[config.mk]
export PLATFORM = ihp-sg13g2
export DESIGN_NAME = fetch_unit_flat
export DESIGN_NICKNAME = d
export VERILOG_FILES = /design/src/rtl/fetch_unit_if.sv /design/src/rtl/fetch_unit.sv /design/src/flat_wrapper.sv
export SDC_FILE = /design/constraint.sdc
export NUM_CORES = 1
export LEC_CHECK = 0
export ABC_AREA = 0
export BUFFER_PORTS_ARGS = -buffer_cell sg13g2_buf_2
export CAP_MARGIN = 20
export CORE_MARGIN = 24
export CORE_UTILIZATION = 54
export CTS_BUF_LIST = sg13g2_buf_2
export DETAILED_ROUTE_END_ITERATION = 8
export HOLD_SLACK_MARGIN = 0.12
export PLACE_DENSITY = 0.83
export SETUP_SLACK_MARGIN = 0.15
export SLEW_MARGIN = 20
export SYNTH_ARGS = -nofsm -noshare
export SYNTH_HDL_FRONTEND = slang
export SYNTH_SLANG_ARGS = --single-unit
[constraint.sdc]
create_clock -name clk -period 1.95 [get_ports clk]
set_input_delay 0.2925 -clock clk [delete_from_list [all_inputs] [get_ports clk]]
set_output_delay 0.2925 -clock clk [all_outputs]
set_load 0.05 [all_outputs]
[src/rtl/fetch_unit_if.sv]
`default_nettype none
// ============================================================================
// Module      : fetch_unit_if
// Description : Bundle of every non-clock, non-reset signal of the
//               instruction-fetch front end: the PC register loop, the
//               instruction-memory request/response channel, the branch
//               redirect input and the decode-side instruction stream.
//
// Signals (direction seen from the fetch unit, i.e. the master modport):
//   pc_in            in   XLEN  current PC (PC register output)
//   next_pc          out  XLEN  next PC (PC register input), combinational
//   imem_req_valid   out  1     fetch request valid
//   imem_req_ready   in   1     memory accepts the request
//   imem_addr        out  XLEN  word-aligned fetch address
//   imem_resp_valid  in   1     response data valid (single-cycle pulse)
//   imem_resp_data   in   ILEN  fetched instruction
//   redirect_valid   in   1     branch/jump redirect
//   redirect_pc      in   XLEN  redirect target
//   inst_valid       out  1     buffer head valid
//   inst_ready       in   1     decode accepts the head
//   inst_data        out  ILEN  head instruction
//   inst_pc          out  XLEN  PC of the head instruction
//
// Revision    : 1.0 - initial release
// ============================================================================
interface fetch_unit_if #(
  parameter int XLEN = 64,
  parameter int ILEN = 32
);

  // PC register loop
  logic [XLEN-1:0] pc_in;
  logic [XLEN-1:0] next_pc;

  // Instruction memory request channel
  logic            imem_req_valid;
  logic            imem_req_ready;
  logic [XLEN-1:0] imem_addr;

  // Instruction memory response channel
  logic            imem_resp_valid;
  logic [ILEN-1:0] imem_resp_data;

  // Control-flow redirect
  logic            redirect_valid;
  logic [XLEN-1:0] redirect_pc;

  // Decode-side instruction stream
  logic            inst_valid;
  logic            inst_ready;
  logic [ILEN-1:0] inst_data;
  logic [XLEN-1:0] inst_pc;

  // The fetch unit itself
  modport master (
    input  pc_in,
    output next_pc,
    output imem_req_valid,
    input  imem_req_ready,
    output imem_addr,
    input  imem_resp_valid,
    input  imem_resp_data,
    input  redirect_valid,
    input  redirect_pc,
    output inst_valid,
    input  inst_ready,
    output inst_data,
    output inst_pc
  );

  // The surroundings: PC register, instruction memory, branch unit, decode
  modport slave (
    output pc_in,
    input  next_pc,
    input  imem_req_valid,
    output imem_req_ready,
    input  imem_addr,
    output imem_resp_valid,
    output imem_resp_data,
    output redirect_valid,
    output redirect_pc,
    input  inst_valid,
    output inst_ready,
    input  inst_data,
    input  inst_pc
  );

endinterface : fetch_unit_if
`default_nettype wire

[src/rtl/fetch_unit.sv]
`default_nettype none
// ============================================================================
// Module      : fetch_unit
// Description : Instruction-fetch front end between the PC register and the
//               instruction memory. Issues at most one outstanding fetch,
//               buffers returned instructions (with their PCs) in a small
//               circular buffer for decode, and drives the PC register input.
//               The PC register has no enable, so the PC is held here by
//               feeding pc_in straight back whenever no fetch is accepted.
//
// Ports:
//   clk   in  1     clock, rising edge
//   rst   in  1     asynchronous, active-low reset
//   bus   --  fetch_unit_if.master (PC loop, imem channel, redirect, decode)
//
// Parameters:
//   DEPTH  instruction buffer entries (power of 2, >= 2)
//   XLEN   PC / address width
//   ILEN   instruction width
//
// Revision    : 1.0 - initial release
// ============================================================================
module fetch_unit #(
  parameter int DEPTH = 2,
  parameter int XLEN  = 64,
  parameter int ILEN  = 32
) (
  input  logic         clk,
  input  logic         rst,
  fetch_unit_if.master bus
);

  // --------------------------------------------------------------------------
  // Constants
  // --------------------------------------------------------------------------
  localparam int PTR_W = $clog2(DEPTH);
  // One extra bit so the count can represent a completely full buffer.
  localparam int CNT_W = PTR_W + 1;

  localparam logic [CNT_W-1:0] FULL_CNT  = CNT_W'(DEPTH);
  localparam logic [CNT_W-1:0] CNT_ONE   = CNT_W'(1);
  localparam logic [PTR_W-1:0] PTR_ONE   = PTR_W'(1);
  localparam logic [XLEN-1:0]  PC_STEP   = XLEN'(4);
  // Clears the two byte-offset bits to give a word-aligned fetch address.
  localparam logic [XLEN-1:0]  ADDR_MASK = ~XLEN'(3);

  // --------------------------------------------------------------------------
  // Request FSM encoding
  //   IDLE : nothing in flight, may issue
  //   WAIT : request accepted, its response will be buffered
  //   DROP : request accepted, its response is stale (redirect hit) and
  //          will be thrown away
  // --------------------------------------------------------------------------
  typedef enum logic [1:0] {
    ST_IDLE = 2'd0,
    ST_WAIT = 2'd1,
    ST_DROP = 2'd2
  } state_t;

  // --------------------------------------------------------------------------
  // State
  // --------------------------------------------------------------------------
  state_t            state_q,  state_d;
  logic [CNT_W-1:0]  count_q,  count_d;
  logic [PTR_W-1:0]  rd_ptr_q, rd_ptr_d;
  logic [PTR_W-1:0]  wr_ptr_q, wr_ptr_d;
  logic [XLEN-1:0]   req_pc_q, req_pc_d;

  // Instruction buffer storage: instruction word and the PC it came from
  logic [ILEN-1:0]   data_q [DEPTH];
  logic [XLEN-1:0]   pc_q   [DEPTH];

  // --------------------------------------------------------------------------
  // Combinational control
  // --------------------------------------------------------------------------
  logic [XLEN-1:0]   fetch_addr;
  logic              req_valid;
  logic              handshake;
  logic              buf_nonempty;
  logic              push;
  logic              pop;

  always_comb begin
    fetch_addr   = bus.pc_in & ADDR_MASK;
    buf_nonempty = (count_q != '0);

    // A request is only offered when a buffer slot is guaranteed for its
    // response; that is what lets a WAIT response be written unconditionally.
    // Holding rst low also suppresses the request so the PC is held.
    req_valid = rst
             && (state_q == ST_IDLE)
             && (count_q < FULL_CNT)
             && !bus.redirect_valid;
    handshake = req_valid && bus.imem_req_ready;

    // A response that coincides with a redirect belongs to the old path.
    push = (state_q == ST_WAIT) && bus.imem_resp_valid && !bus.redirect_valid;
    pop  = buf_nonempty && bus.inst_ready;
  end

  // --------------------------------------------------------------------------
  // FSM next state
  // --------------------------------------------------------------------------
  always_comb begin
    state_d = state_q;
    case (state_q)
      ST_IDLE: begin
        if (handshake) begin
          state_d = ST_WAIT;
        end
      end
      ST_WAIT: begin
        // A response always closes the transaction, even when a redirect in
        // the same cycle causes it to be discarded; only a redirect with the
        // response still outstanding needs the DROP state.
        if (bus.imem_resp_valid) begin
          state_d = ST_IDLE;
        end else if (bus.redirect_valid) begin
          state_d = ST_DROP;
        end
      end
      ST_DROP: begin
        if (bus.imem_resp_valid) begin
          state_d = ST_IDLE;
        end
      end
      default: begin
        state_d = ST_IDLE;
      end
    endcase
  end

  // --------------------------------------------------------------------------
  // Buffer bookkeeping and request PC
  // --------------------------------------------------------------------------
  always_comb begin
    count_d  = count_q;
    rd_ptr_d = rd_ptr_q;
    wr_ptr_d = wr_ptr_q;
    req_pc_d = req_pc_q;

    if (handshake) begin
      req_pc_d = fetch_addr;
    end

    if (bus.redirect_valid) begin
      // Flush. A pop this cycle has already been seen by decode, so nothing
      // further is needed to account for it.
      count_d  = '0;
      rd_ptr_d = '0;
      wr_ptr_d = '0;
    end else begin
      if (push) begin
        wr_ptr_d = wr_ptr_q + PTR_ONE;
      end
      if (pop) begin
        rd_ptr_d = rd_ptr_q + PTR_ONE;
      end
      case ({push, pop})
        2'b10:   count_d = count_q + CNT_ONE;
        2'b01:   count_d = count_q - CNT_ONE;
        default: count_d = count_q;
      endcase
    end
  end

  // --------------------------------------------------------------------------
  // Registers
  // --------------------------------------------------------------------------
  always_ff @(posedge clk or negedge rst) begin
    if (!rst) begin
      state_q  <= ST_IDLE;
      count_q  <= '0;
      rd_ptr_q <= '0;
      wr_ptr_q <= '0;
      req_pc_q <= '0;
      for (int i = 0; i < DEPTH; i++) begin
        data_q[i] <= '0;
        pc_q[i]   <= '0;
      end
    end else begin
      state_q  <= state_d;
      count_q  <= count_d;
      rd_ptr_q <= rd_ptr_d;
      wr_ptr_q <= wr_ptr_d;
      req_pc_q <= req_pc_d;
      if (push) begin
        data_q[wr_ptr_q] <= bus.imem_resp_data;
        pc_q[wr_ptr_q]   <= req_pc_q;
      end
    end
  end

  // --------------------------------------------------------------------------
  // Outputs
  // --------------------------------------------------------------------------
  // Redirect wins over sequential advance; otherwise the PC only moves when
  // memory actually accepted the fetch, which is what holds it on stall.
  assign bus.next_pc        = bus.redirect_valid ? bus.redirect_pc :
                              handshake          ? (bus.pc_in + PC_STEP) :
                                                   bus.pc_in;
  assign bus.imem_req_valid = req_valid;
  assign bus.imem_addr      = fetch_addr;

  assign bus.inst_valid     = buf_nonempty;
  assign bus.inst_data      = data_q[rd_ptr_q];
  assign bus.inst_pc        = pc_q[rd_ptr_q];

endmodule : fetch_unit
`default_nettype wire

[src/flat_wrapper.sv]
// flat-port wrapper written by rule: the top's interface ports become plain ports
module fetch_unit_flat 
#(
  parameter int DEPTH = 2,
  parameter int XLEN  = 64,
  parameter int ILEN  = 32
)
  (clk, rst, bus_pc_in, bus_next_pc, bus_imem_req_valid, bus_imem_req_ready, bus_imem_addr, bus_imem_resp_valid, bus_imem_resp_data, bus_redirect_valid, bus_redirect_pc, bus_inst_valid, bus_inst_ready, bus_inst_data, bus_inst_pc);
  fetch_unit_if #(.XLEN(XLEN), .ILEN(ILEN)) bus_i ();
  input  logic clk;
  input  logic rst;
  input wire logic [$bits(bus_i.pc_in)-1:0] bus_pc_in;
  output wire logic [$bits(bus_i.next_pc)-1:0] bus_next_pc;
  output wire logic [$bits(bus_i.imem_req_valid)-1:0] bus_imem_req_valid;
  input wire logic [$bits(bus_i.imem_req_ready)-1:0] bus_imem_req_ready;
  output wire logic [$bits(bus_i.imem_addr)-1:0] bus_imem_addr;
  input wire logic [$bits(bus_i.imem_resp_valid)-1:0] bus_imem_resp_valid;
  input wire logic [$bits(bus_i.imem_resp_data)-1:0] bus_imem_resp_data;
  input wire logic [$bits(bus_i.redirect_valid)-1:0] bus_redirect_valid;
  input wire logic [$bits(bus_i.redirect_pc)-1:0] bus_redirect_pc;
  output wire logic [$bits(bus_i.inst_valid)-1:0] bus_inst_valid;
  input wire logic [$bits(bus_i.inst_ready)-1:0] bus_inst_ready;
  output wire logic [$bits(bus_i.inst_data)-1:0] bus_inst_data;
  output wire logic [$bits(bus_i.inst_pc)-1:0] bus_inst_pc;
  assign bus_i.pc_in = bus_pc_in;
  assign bus_next_pc = bus_i.next_pc;
  assign bus_imem_req_valid = bus_i.imem_req_valid;
  assign bus_i.imem_req_ready = bus_imem_req_ready;
  assign bus_imem_addr = bus_i.imem_addr;
  assign bus_i.imem_resp_valid = bus_imem_resp_valid;
  assign bus_i.imem_resp_data = bus_imem_resp_data;
  assign bus_i.redirect_valid = bus_redirect_valid;
  assign bus_i.redirect_pc = bus_redirect_pc;
  assign bus_inst_valid = bus_i.inst_valid;
  assign bus_i.inst_ready = bus_inst_ready;
  assign bus_inst_data = bus_i.inst_data;
  assign bus_inst_pc = bus_i.inst_pc;
  fetch_unit #(.DEPTH(DEPTH), .XLEN(XLEN), .ILEN(ILEN)) u_core (.clk(clk), .rst(rst), .bus(bus_i));
endmodule
[Word-level counts from Yosys, hierarchy flattened]
Index checks and enable logic that the tools add are counted.
Storage, ports and cells
  bits of input ports: 166
  register bits after elaboration: 260
  word-level logic and storage cells: 67
Cells by class
  reductions and logical operators: 15
  equal/unequal tests: 7
  add/subtract/negate cells: 5
  bitwise operators: 2
  magnitude comparators: 4
  mux-type cells: 25
Operators by type and width (number)
  64-bit two-way mux: 6
  128-bit bitwise mux: 1
  32-bit two-way mux: 4
  64-bit by 3-bit adder with 64-bit output, second input constant: 1
  64-bit bitwise mux: 1
  64-bit demux with 1-bit select: 1
  32-bit demux with 1-bit select: 1
  2-bit two-way mux: 5
  1-bit logical AND: 8
  2-bit one-hot mux with 3 select lines: 1
  2-bit nonzero test: 3
  2-bit by 1-bit == test with 1-bit output, second input constant: 2
  2-bit == test, second input constant: 2
  2-bit greater-or-equal comparator, second input constant: 2
  1-bit two-way mux: 4
  1-bit NOT with 2-bit output: 2
  2-bit one-hot mux with 2 select lines: 1
  3-bit != test, second input constant: 1
  3-bit AND reduction: 1
  3-bit nonzero test: 1
  1-bit adder, second input constant: 2
  2-bit by 1-bit adder with 2-bit output, second input constant: 1
  2-bit logical NOT: 1
  2-bit by 1-bit less-than comparator with 1-bit output, second input constant: 1
  5 further kinds: 5

[Depth between registers and ports, before layout]
Gate-level depths: netlist of run 1.
  depth after elaboration: 7
  mapped depth: 10
  gate-level depth less buffers: 6

[Worst setup path after synthesis of run 1]
Ideal clock, no wire load.
  path kind: input to output
  from: input bus_pc_in[35]
  to: output bus_next_pc[61]
  setup slack: -112 ps
  stages: 10
  arrival time: 1770 ps
  required time: 1657 ps
  cell sequence: buf_8 -> and4_1 -> buf_4 -> and3_1 -> buf_8 -> and4_1 -> buf_2 -> nand4_1 -> xor2_1 -> o21ai_1
On the way
  cells in the longest elaborated chain, start to end: 3
RTL lines
  start, declared: line flat_wrapper.sv:12  | input wire logic [$bits(bus_i.pc_in)-1:0] bus_pc_in;
  64-bit by 3-bit adder with 64-bit output: line fetch_unit.sv:200  | handshake ? (bus.pc_in + PC_STEP) :
  64-bit two-way mux: line fetch_unit.sv:200
  64-bit two-way mux: line fetch_unit.sv:199  | assign bus.next_pc = bus.redirect_valid ? bus.redirect_pc :
  end, declared: line flat_wrapper.sv:13  | output wire logic [$bits(bus_i.next_pc)-1:0] bus_next_pc;
No other way between the ends.

[Final worst setup path of run 1]
  from: register u_core.state_q[0]
  to: output bus_next_pc[10]
On the way
  cells in the longest elaborated chain, start to end: 7
RTL lines
  start, declared: line fetch_unit.sv:63  | state_t state_q, state_d;
  start signal, assigned: line fetch_unit.sv:182  | state_q <= state_d;
  2-bit logical NOT: line fetch_unit.sv:91  | && (state_q == ST_IDLE)
  1-bit logical AND: line fetch_unit.sv:91
  1-bit logical AND: line fetch_unit.sv:92  | && (count_q < FULL_CNT)
  1-bit logical AND: line fetch_unit.sv:93  | && !bus.redirect_valid;
  1-bit logical AND: line fetch_unit.sv:94  | handshake = req_valid && bus.imem_req_ready;
  64-bit two-way mux: line fetch_unit.sv:200
  64-bit two-way mux: line fetch_unit.sv:199
No other way between the ends.

==> flow_summary.ini, run 1 <==
[sta]
final-hold-violation-count = 0
drv_fanout = 1
setup_viol = 62
slew_viol_final = 0
period_share = 1.20
tns_ns = -15.67
tightest_slew_ns = 0.251
rsz0062_at_grt = true
relSlewSlack = 0.900
timing.fmax_ghz = 0.429
min_period_ns = 2.33
setup_slack_ns = -0.382
finClkSkew_ns = 0.0371
holdWs_ns = 0.194

[worst_setup_path]
r2r_start = u_core.state_q[0]
critical-path-max-stage-delay_ns = 0.20
path_class = reg -> out
worstPathRequired_ns = 1.66
path_cells = nor3_2 -> nand4_1 -> buf_2 -> buf_8 -> buf_1 -> nor2_2 -> nand4_1 -> xor2_1 -> o21ai_1 -> buf_4
crit_top_cell = nand4_1
r2r_cells = 12
cp_max_fo = 5
critPathBufInv = 4
startpoint_type = register
arrival_ns = 2.04
cp_num_cells = 10
r2r_end = u_core.req_pc_q[32]
cp_slowest_cell = dfrbpq_2
crit_path_start = u_core.state_q[0]
crit_end = bus_next_pc[10]
end_kind = output pin
crit_family = simple AND/OR/NAND/NOR gates
r2r_setup_slack_ns = 0.23

[synthesis]
synth_area_leaders = dfrbpq_1 (54%), mux2_1 (27%), buf_1 (3.5%), xor2_1 (2.7%), nand2_1 (2.6%)
synth_cell_types = 28
synth_compound_area_frac = 0.0269
post-synth-top-area-fraction = 0.540
synthFlopType = dfrbpq_1
synth-xor-area-share = 0.0400
synthCells = 1060
ys_seq_area_frac = 0.540
synth-simple-area-share = 0.0710
syn_area_mm2 = 0.0232
yosysWarnings = 1
syn_avg_cell_area_um2 = 21.9
netlist_top_cells_count = mux2_1 (345), dfrbpq_1 (256), buf_1 (112)
synth.largest_area_cell = dfrbpq_1
muxShareOfSynthArea = 0.270
synth_comb_area_leader = multiplexers
synth.most_common_cell = mux2_1
synth_seq_cells = 256

[clock_tree]
clock_path_buffers = 3
cts-buffers-inserted = 76
clock_latency_ns = 0.49
htreeDepth = 4
clkSlewWorstSetupHoldPaths_ns = 0.06
cts_root_buffer = buf_2
cts_sinks = 256
cts_tree = done

[place]
place_area_mm2 = 0.0272
dp_hpwl_mm = 44.3
dp_cells = 1519
place_ws_ns = -0.150
port_buffers = 387
gp_congestion = 0.634

[cells_and_area]
final_nets = 1894
fillers = 1695
diodes = 0
syn2layout_area_growth_pct = 32.3
drive_above_1_share = 0.320
final_cells = 1759
design_area_mm2 = 0.0307

[detailed_routing]
num_vias = 10500
wl_mm = 59.6
wl_per_cell_um = 33.9
drc = 0
vias_per_cell = 5.99
drt-pass1-iter-count = 5
drt-initial-drc-count = 676
ant_nets = 0

[floorplan]
core_mm2 = 0.0422
n_tap_cell = 0
rows = 54
die_y_um = 255
die_area_mm2 = 0.0652
ios = 392
die_x_um = 255
initial_core_util = 0.550

[outcome]
violations = fanout limit, setup timing
outcome = complete, but fails checks

[pwr]
p_int_uw = 11200
pwr-share-seq = 0.587
vdd_ir_drop_max_mv = 6.19
power_leakage_uw = 0.987
pwr-share-clk = 0.140
power.density_mw_per_mm2 = 505
p_switching_uw = 4290
sw_frac_of_total = 0.276
pwr-share-comb = 0.273

[min_path]
worstHoldPathType = in -> reg
hold_path_depth = 3

[run]
drv_cap = 0

[global_route]
grt_pass1_wl_mm = 84.8
antenna_found_initial = 1
grt_max_degree = 17
grt_pass1_vias = 11100
grt_overflow_total = 0
track_usage = 0.114
==> sequential cells by signal, summed over array words and instances (netlist names) <==
signal           flops
u_core.data_q       64
u_core.wr_ptr_q      1
u_core.pc_q        124
u_core.state_q       2
u_core.req_pc_q     62
u_core.count_q       2
u_core.rd_ptr_q      1
==> worst register-to-register path, delay by kind of cell (launching register included) <==
family        cells  stage delay (ns)
flops             1             0.20
buf+inv           8             0.84
simple gates      3             0.37
mux               1             0.18
==> placed cells by master, fill, tap and decap left out, types with 9 or more instances in the layout <==
master         instances
buf_2                440
mux2_1               344
dfrbpq_1             252
buf_1                193
dlygate4sd3_1         90
nand2_1               69
buf_4                 64
o21ai_1               63
xor2_1                43
inv_1                 26
nand3_1               25
xnor2_1               21
nand2_2               15
nand4_1               14
and4_1                14
buf_8                 14
and2_1                 9
==> cell type report <==
class	instances	area [um^2]	share of cell area
flip-flops and latches	256	12500	0.409
clock buffers	81	735	0.0239
inverters	5	27.2	0.000886
clock inverters	28	169	0.00549
repair buffers	726	7660	0.249
tie cells	4	29.0	0.000945
multi-input cells	659	9550	0.311
==> power groups by stage <==
stage	Clock, uW	Combinational [uW]	Sequential, uW
2_1_floorplan	0	2790	9030
3_3_place_gp	0	3980	9150
3_5_place_dp	0	4020	9200
4_1_cts	2150	4180	9090
5_1_grt	2410	4450	9190
6_report	2170	4240	9100
==> timing repair <==
item / in CTS / in global routing
pin swaps: 52 / 30
resized for setup: 96 / 39
hold buffers: 61 / 29
gates cloned: 0 / 0
setup buffers: 23 / 18
endpoints found under the hold margin: 95 / 29
setup endpoints to repair: 110 / 153
==> kinds of logic after synthesis <==
group,after synthesis
xor+xnor,64
buf+inv,144
compound gates,68
simple gates,182
flops,256
mux,345
other cells,1
==> routing by layer <==
layer   track usage  vias up  wire, um
Metal4      0.00160        8      1800
Metal3        0.185      246     26500
Metal2        0.278     5080     31200
Metal1            -     5206         -
Metal5            0        -        82
==> per-stage QoR <==
stage | total power [uW] | utilization
2_1_floorplan | 11800 | -
3_3_place_gp | 13100 | 0.644
3_5_place_dp | 13200 | 0.644
4_1_cts | 15400 | 0.706
5_1_grt | 16000 | 0.727
6_report | 15500 | 0.727
==> worst min-delay path by stage <==
stage | start | end | slack [ns]
after floorplan | u_core.req_pc_q[11] | u_core.req_pc_q[11] | 0.27
after global placement | u_core.req_pc_q[11] | u_core.req_pc_q[11] | 0.28
after detailed placement | u_core.req_pc_q[24] | u_core.req_pc_q[24] | 0.30
after CTS | bus_pc_in[25] | u_core.req_pc_q[25] | 0.12
after global routing | bus_pc_in[5] | u_core.req_pc_q[5] | 0.12
final | bus_pc_in[51] | u_core.req_pc_q[51] | 0.19
Power figures use the tool's default switching activity.
==> run 2, diff against run 1 <==
--- a/config.mk
+++ b/config.mk
@@ -14,7 +14,6 @@
 export DETAILED_ROUTE_END_ITERATION = 8
 export HOLD_SLACK_MARGIN = 0.12
 export PLACE_DENSITY = 0.83
-export SETUP_SLACK_MARGIN = 0.15
 export SLEW_MARGIN = 20
 export SYNTH_ARGS = -nofsm -noshare
 export SYNTH_HDL_FRONTEND = slang
==> run 2 against run 1 <==
Net effect:
- the flow still finishes with violations (fanout limit, setup timing)
- core utilization fell by 0.83 points
- via count barely moved
- combinational power barely moved
- design area fell by 1.1%
- register-to-register slack got worse by 0.15 ns
- die area did not move
- setup slack got worse by 0.13 ns
- routed wire length rose by 1.4%
- sequential cell count did not move
- non-clock buffer count fell by 25
- maximum frequency fell by 5.1%
- critical path type unchanged
- largest cell class unchanged
==> flow_summary.ini, run 2 (synthesis results as in run 1) <==
[outcome]
outcome = complete, but fails checks
violations = fanout limit, setup timing

[floorplan]
die_y_um = 255
initial_core_util = 0.550
n_tap_cell = 0
rows = 54
die_x_um = 255
core_mm2 = 0.0422
ios = 392
die_area_mm2 = 0.0652

[worst_setup_path]
path_cells = nor3_2 -> nand4_1 -> nor4_2 -> buf_8 -> buf_16 -> buf_1 -> nand3_1 -> xor2_1 -> o21ai_1 -> buf_4
path_class = reg -> out
cp_slowest_cell = nand4_1
critical-path-max-stage-delay_ns = 0.28
cp_max_fo = 8
worstPathRequired_ns = 1.66
end_kind = output pin
arrival_ns = 2.17
startpoint_type = register

[sta]
rsz0062_at_grt = true
relSlewSlack = 0.887
period_share = 1.26
tns_ns = -21.05
setup_slack_ns = -0.508
slew_viol_final = 0
timing.fmax_ghz = 0.407
setup_viol = 58
tightest_slew_ns = 0.284
final-hold-violation-count = 0
drv_fanout = 1
min_period_ns = 2.46
finClkSkew_ns = 0.0234

[detailed_routing]
num_vias = 10500
vias_per_cell = 6.07
drt-initial-drc-count = 589
drt-pass1-iter-count = 6
drc = 0
wl_per_cell_um = 34.8
wl_mm = 60.5
ant_nets = 0

[pwr]
power.density_mw_per_mm2 = 510
p_int_uw = 11200
pwr-share-clk = 0.140
p_switching_uw = 4290
pwr-share-seq = 0.587
sw_frac_of_total = 0.277
vdd_ir_drop_max_mv = 6.75
pwr-share-comb = 0.273
power_leakage_uw = 1.01

[cells_and_area]
top_register = u_core.pc_q
final_cells = 1736
design_area_mm2 = 0.0304
top_regs = u_core.pc_q: 124 flops, u_core.data_q: 64 flops, u_core.req_pc_q: 62 flops
diodes = 0
largest_register_ffs = 124
layout_common_cells = buf_2 (440), mux2_1 (345), dfrbpq_1 (252)
drive_above_1_share = 0.319
final_nets = 1869
final_common_cell = buf_2
fillers = 1710
fin_util = 0.719
syn2layout_area_growth_pct = 30.8

[clock_tree]
clock_path_buffers = 3
cts-buffers-inserted = 76
clock_latency_ns = 0.46
htreeDepth = 4
cts_sinks = 256
clkSlewWorstSetupHoldPaths_ns = 0.05
cts_root_buffer = buf_2
cts_tree = done

[min_path]
worstHoldPathType = in -> async

[global_route]
grt_max_degree = 17
track_usage = 0.115
grt_pass1_wl_mm = 84.8
antenna_found_initial = 1
grt_overflow_total = 0
grt_pass1_vias = 10900

[run]
drv_cap = 0

[place]
port_buffers = 387
dp_cells = 1510
dp_hpwl_mm = 44.1
gp_congestion = 0.622
place_area_mm2 = 0.0272
==> run 2: power groups by stage <==
stage	clock network (uW)	registers, uW	logic (uW)
after global placement	0	9140	3960
after CTS	2150	9090	4160
after floorplan	0	9030	2790
after detailed placement	0	9200	4010
final	2170	9100	4220
after global routing	2420	9180	4430
==> run 2: cell type report <==
class                           instances  area [um^2]  area share
Inverter                                5         27.2    0.000896
Tie cell                                4         29.0    0.000956
Multi-Input combinational cell        659         9540       0.314
Clock inverter                         30          169     0.00556
Clock buffer                           81          735      0.0242
Sequential cell                       256        12500       0.413
Timing Repair Buffer                  701         7320       0.241
==> run 2: what timing repair did <==
action,in CTS,in global routing
resized for setup,86,25
hold buffers,69,19
setup buffers,11,20
setup endpoints to repair,60,110
pin swaps,35,28
hold endpoints to repair,102,20
==> run 2: worst paths after layout <==
path                                          start            endpoint  slack [ns]  depth (start not counted)
min in group clk                       bus_pc_in[5]  u_core.req_pc_q[5]        0.20                          3
worst max-delay path              u_core.state_q[0]     bus_next_pc[40]       -0.51                         10
worst min register to register  u_core.req_pc_q[61]    u_core.pc_q[125]        0.32                          1
worst max register to register    u_core.state_q[0]   u_core.data_q[39]        0.08                          9
worst min-delay path                            rst   u_core.state_q[1]        0.20                          2
max in group asynchronous                       rst   u_core.data_q[31]        0.18                          8
==> run 2: worst max-delay path: cells and delay by family, from the launching register on <==
| kind | cells | cell delay (ns) |
|---|---|---|
| and+or+nand+nor | 4 | 0.76 |
| buffers and inverters | 4 | 0.51 |
| DFF | 1 | 0.19 |
| xor gates and xnor gates | 1 | 0.12 |
| AOI/OAI and AO/OA | 1 | 0.11 |
==> run 2: through the flow <==
step / setup WS (ns) / hold WS [ns] / total power [uW]
global route: -0.639 / 0.122 / 16000
CTS: -0.314 / 0.120 / 15400
global placement: -0.0793 / 0.283 / 13100
floorplan: -0.0903 / 0.273 / 11800
detailed placement: -0.111 / 0.301 / 13200
finish: -0.508 / 0.198 / 15500
==> run 2: metal layers <==
| layer | global-route usage | vias up | wire length (um) | share of wire |
|---|---|---|---|---|
| Metal5 | 0 | - | 23 | 0.00038 |
| Metal4 | 0.000932 | 6 | 1860 | 0.031 |
| Metal3 | 0.182 | 290 | 26500 | 0.44 |
| Metal2 | 0.287 | 5084 | 32100 | 0.53 |
| Metal1 | - | 5159 | - | - |
==> run 3, diff against run 2 <==
--- a/config.mk
+++ b/config.mk
@@ -9,11 +9,10 @@
 export BUFFER_PORTS_ARGS = -buffer_cell sg13g2_buf_2
 export CAP_MARGIN = 20
 export CORE_MARGIN = 24
-export CORE_UTILIZATION = 54
-export CTS_BUF_LIST = sg13g2_buf_2
+export CORE_UTILIZATION = 53
 export DETAILED_ROUTE_END_ITERATION = 8
 export HOLD_SLACK_MARGIN = 0.12
-export PLACE_DENSITY = 0.83
+export PLACE_DENSITY = 0.82
 export SLEW_MARGIN = 20
 export SYNTH_ARGS = -nofsm -noshare
 export SYNTH_HDL_FRONTEND = slang
==> run 3 against run 2 <==
Net effect:
- the run ends with setup timing unresolved
- setup slack gained 0.42 ns
- sequential power grew 0.5%
- non-clock buffer count shrank 96
- sequential cell count is the same
- via count shrank 10%
- register-to-register slack gained 0.14 ns
- die area grew 1.5%
- cell count shrank 9.6%
- highest routed layer unchanged
==> flow_summary.ini, run 3 (synthesis results as in run 1) <==
[sta]
min_period_ns = 2.04
drv_fanout = 0
tightest_slew_ns = 0.263
final-hold-violation-count = 0
period_share = 1.05
tns_ns = -1.28
rsz0062_at_grt = true
slew_viol_final = 0
timing.fmax_ghz = 0.490
finClkSkew_ns = 0.00735
relSlewSlack = 0.895
setup_slack_ns = -0.0914
holdWs_ns = 0.165
setup_viol = 33

[clock_tree]
clkSlewWorstSetupHoldPaths_ns = 0.02
clock_path_buffers = 3
cts_tree = done
clock_latency_ns = 0.29
cts-buffers-inserted = 41
cts_root_buffer = buf_8
cts_sinks = 256
htreeDepth = 3
postCtsHoldBufs = 0

[cells_and_area]
largest_register_ffs = 124
final_cells = 1570
diodes = 0
syn2layout_area_growth_pct = 26.6
fin_util = 0.690
final_common_cell = buf_2
drive_above_1_share = 0.301
layout_common_cells = buf_2 (355), mux2_1 (345), dfrbpq_1 (255)
top_regs = u_core.pc_q: 124 flops, u_core.data_q: 64 flops, u_core.req_pc_q: 62 flops
top_register = u_core.pc_q
fillers = 1823
final_nets = 1738

[floorplan]
die_x_um = 257
die_area_mm2 = 0.0662
core_mm2 = 0.0426
initial_core_util = 0.545
die_y_um = 257
ios = 392
n_tap_cell = 0
rows = 54

[global_route]
grt_overflow_total = 0
grt_pass1_vias = 10200
grt_max_degree = 9
grt_pass1_wl_mm = 78.9
antenna_found_initial = 0
track_usage = 0.105

[worst_setup_path]
cp_max_fo = 8
startpoint_type = register
worstPathRequired_ns = 1.66
arrival_ns = 1.75
cp_slowest_cell = dfrbpq_2
path_cells = nor3_2 -> nand4_1 -> nor4_2 -> buf_8 -> nand4_1 -> buf_4 -> xor2_1 -> o21ai_1 -> buf_4
crit_family = simple AND/OR/NAND/NOR gates
critical-path-max-stage-delay_ns = 0.18
end_kind = output pin
path_class = reg -> out
critPathBufInv = 3

[detailed_routing]
num_vias = 9464
metal3WireLength_mm = 25.2
wl_per_cell_um = 34.7
drt-initial-drc-count = 438
wirelength_metal2_mm = 28.6
drc = 0
wl_metal4_um = 749
wl_mm = 54.5
vias_per_cell = 6.03
ant_nets = 0
drt-pass1-iter-count = 4

[min_path]
worstHoldPathType = in -> reg

[place]
dp_hpwl_mm = 44.4
port_buffers = 387
gp_congestion = 0.630
dp_cells = 1516

[pwr]
vdd_ir_drop_max_mv = 10.7
power.density_mw_per_mm2 = 591
power_leakage_uw = 1.07

[run]
drv_cap = 0

[outcome]
outcome = complete, but fails checks
violations = setup timing
-- run 3: cell type report --
cell class,instances,area [um^2],share of cell area
sequential,256,12500,0.427
multi-input combinational,659,9490,0.323
timing repair buffer,605,5640,0.192
clock buffer,41,1660,0.0566
tie,4,29.0,0.000988
inverter,5,27.2,0.000926
-- run 3: layer usage --
layer | GRT usage | share of wire | up-vias
Metal5 | 0 | 0.00018 | -
Metal4 | 0.000330 | 0.014 | 2
Metal3 | 0.175 | 0.46 | 123
Metal2 | 0.254 | 0.52 | 4468
Metal1 | - | - | 4871
-- run 3: repair_timing --
action / 4_1_cts / 5_1_grt
resized for setup: 55 / 13
setup buffers: 8 / 8
setup endpoints to repair: 48 / 59
pin swaps: 32 / 10
hold endpoints to repair: 0 / 0
-- run 3: through the flow --
step	cell area, um^2	setup slack (ns)	total power [uW]
6_report	29400	-0.0914	17400
5_1_grt	29400	-0.244	17900
4_1_cts	29300	-0.136	17400
3_5_place_dp	27200	-0.116	13200
3_3_place_gp	27200	-0.0739	13100
2_1_floorplan	23300	-0.0903	11800
-- run 3: report_power, final --
part / internal [uW] / total, uW / switching (uW)
clock: 2720 / 4160 / 1440
combinational: 1590 / 4050 / 2470
sequential: 8700 / 9150 / 449
total: 13000 / 17400 / 4360
-- run 3: final timing paths --
path	depth (start not counted)	startpoint	end	slack (ns)
worst max-delay path	9	u_core.state_q[0]	bus_next_pc[61]	-0.09
worst min-delay path	2	bus_imem_resp_valid	u_core.state_q[1]	0.17
worst max register to register	8	u_core.state_q[0]	u_core.data_q[30]	0.22
worst min register to register	2	u_core.req_pc_q[11]	u_core.req_pc_q[11]	0.30
max in group asynchronous	7	rst	u_core.req_pc_q[53]	0.30
min in group asynchronous	2	rst	u_core.req_pc_q[22]	0.44
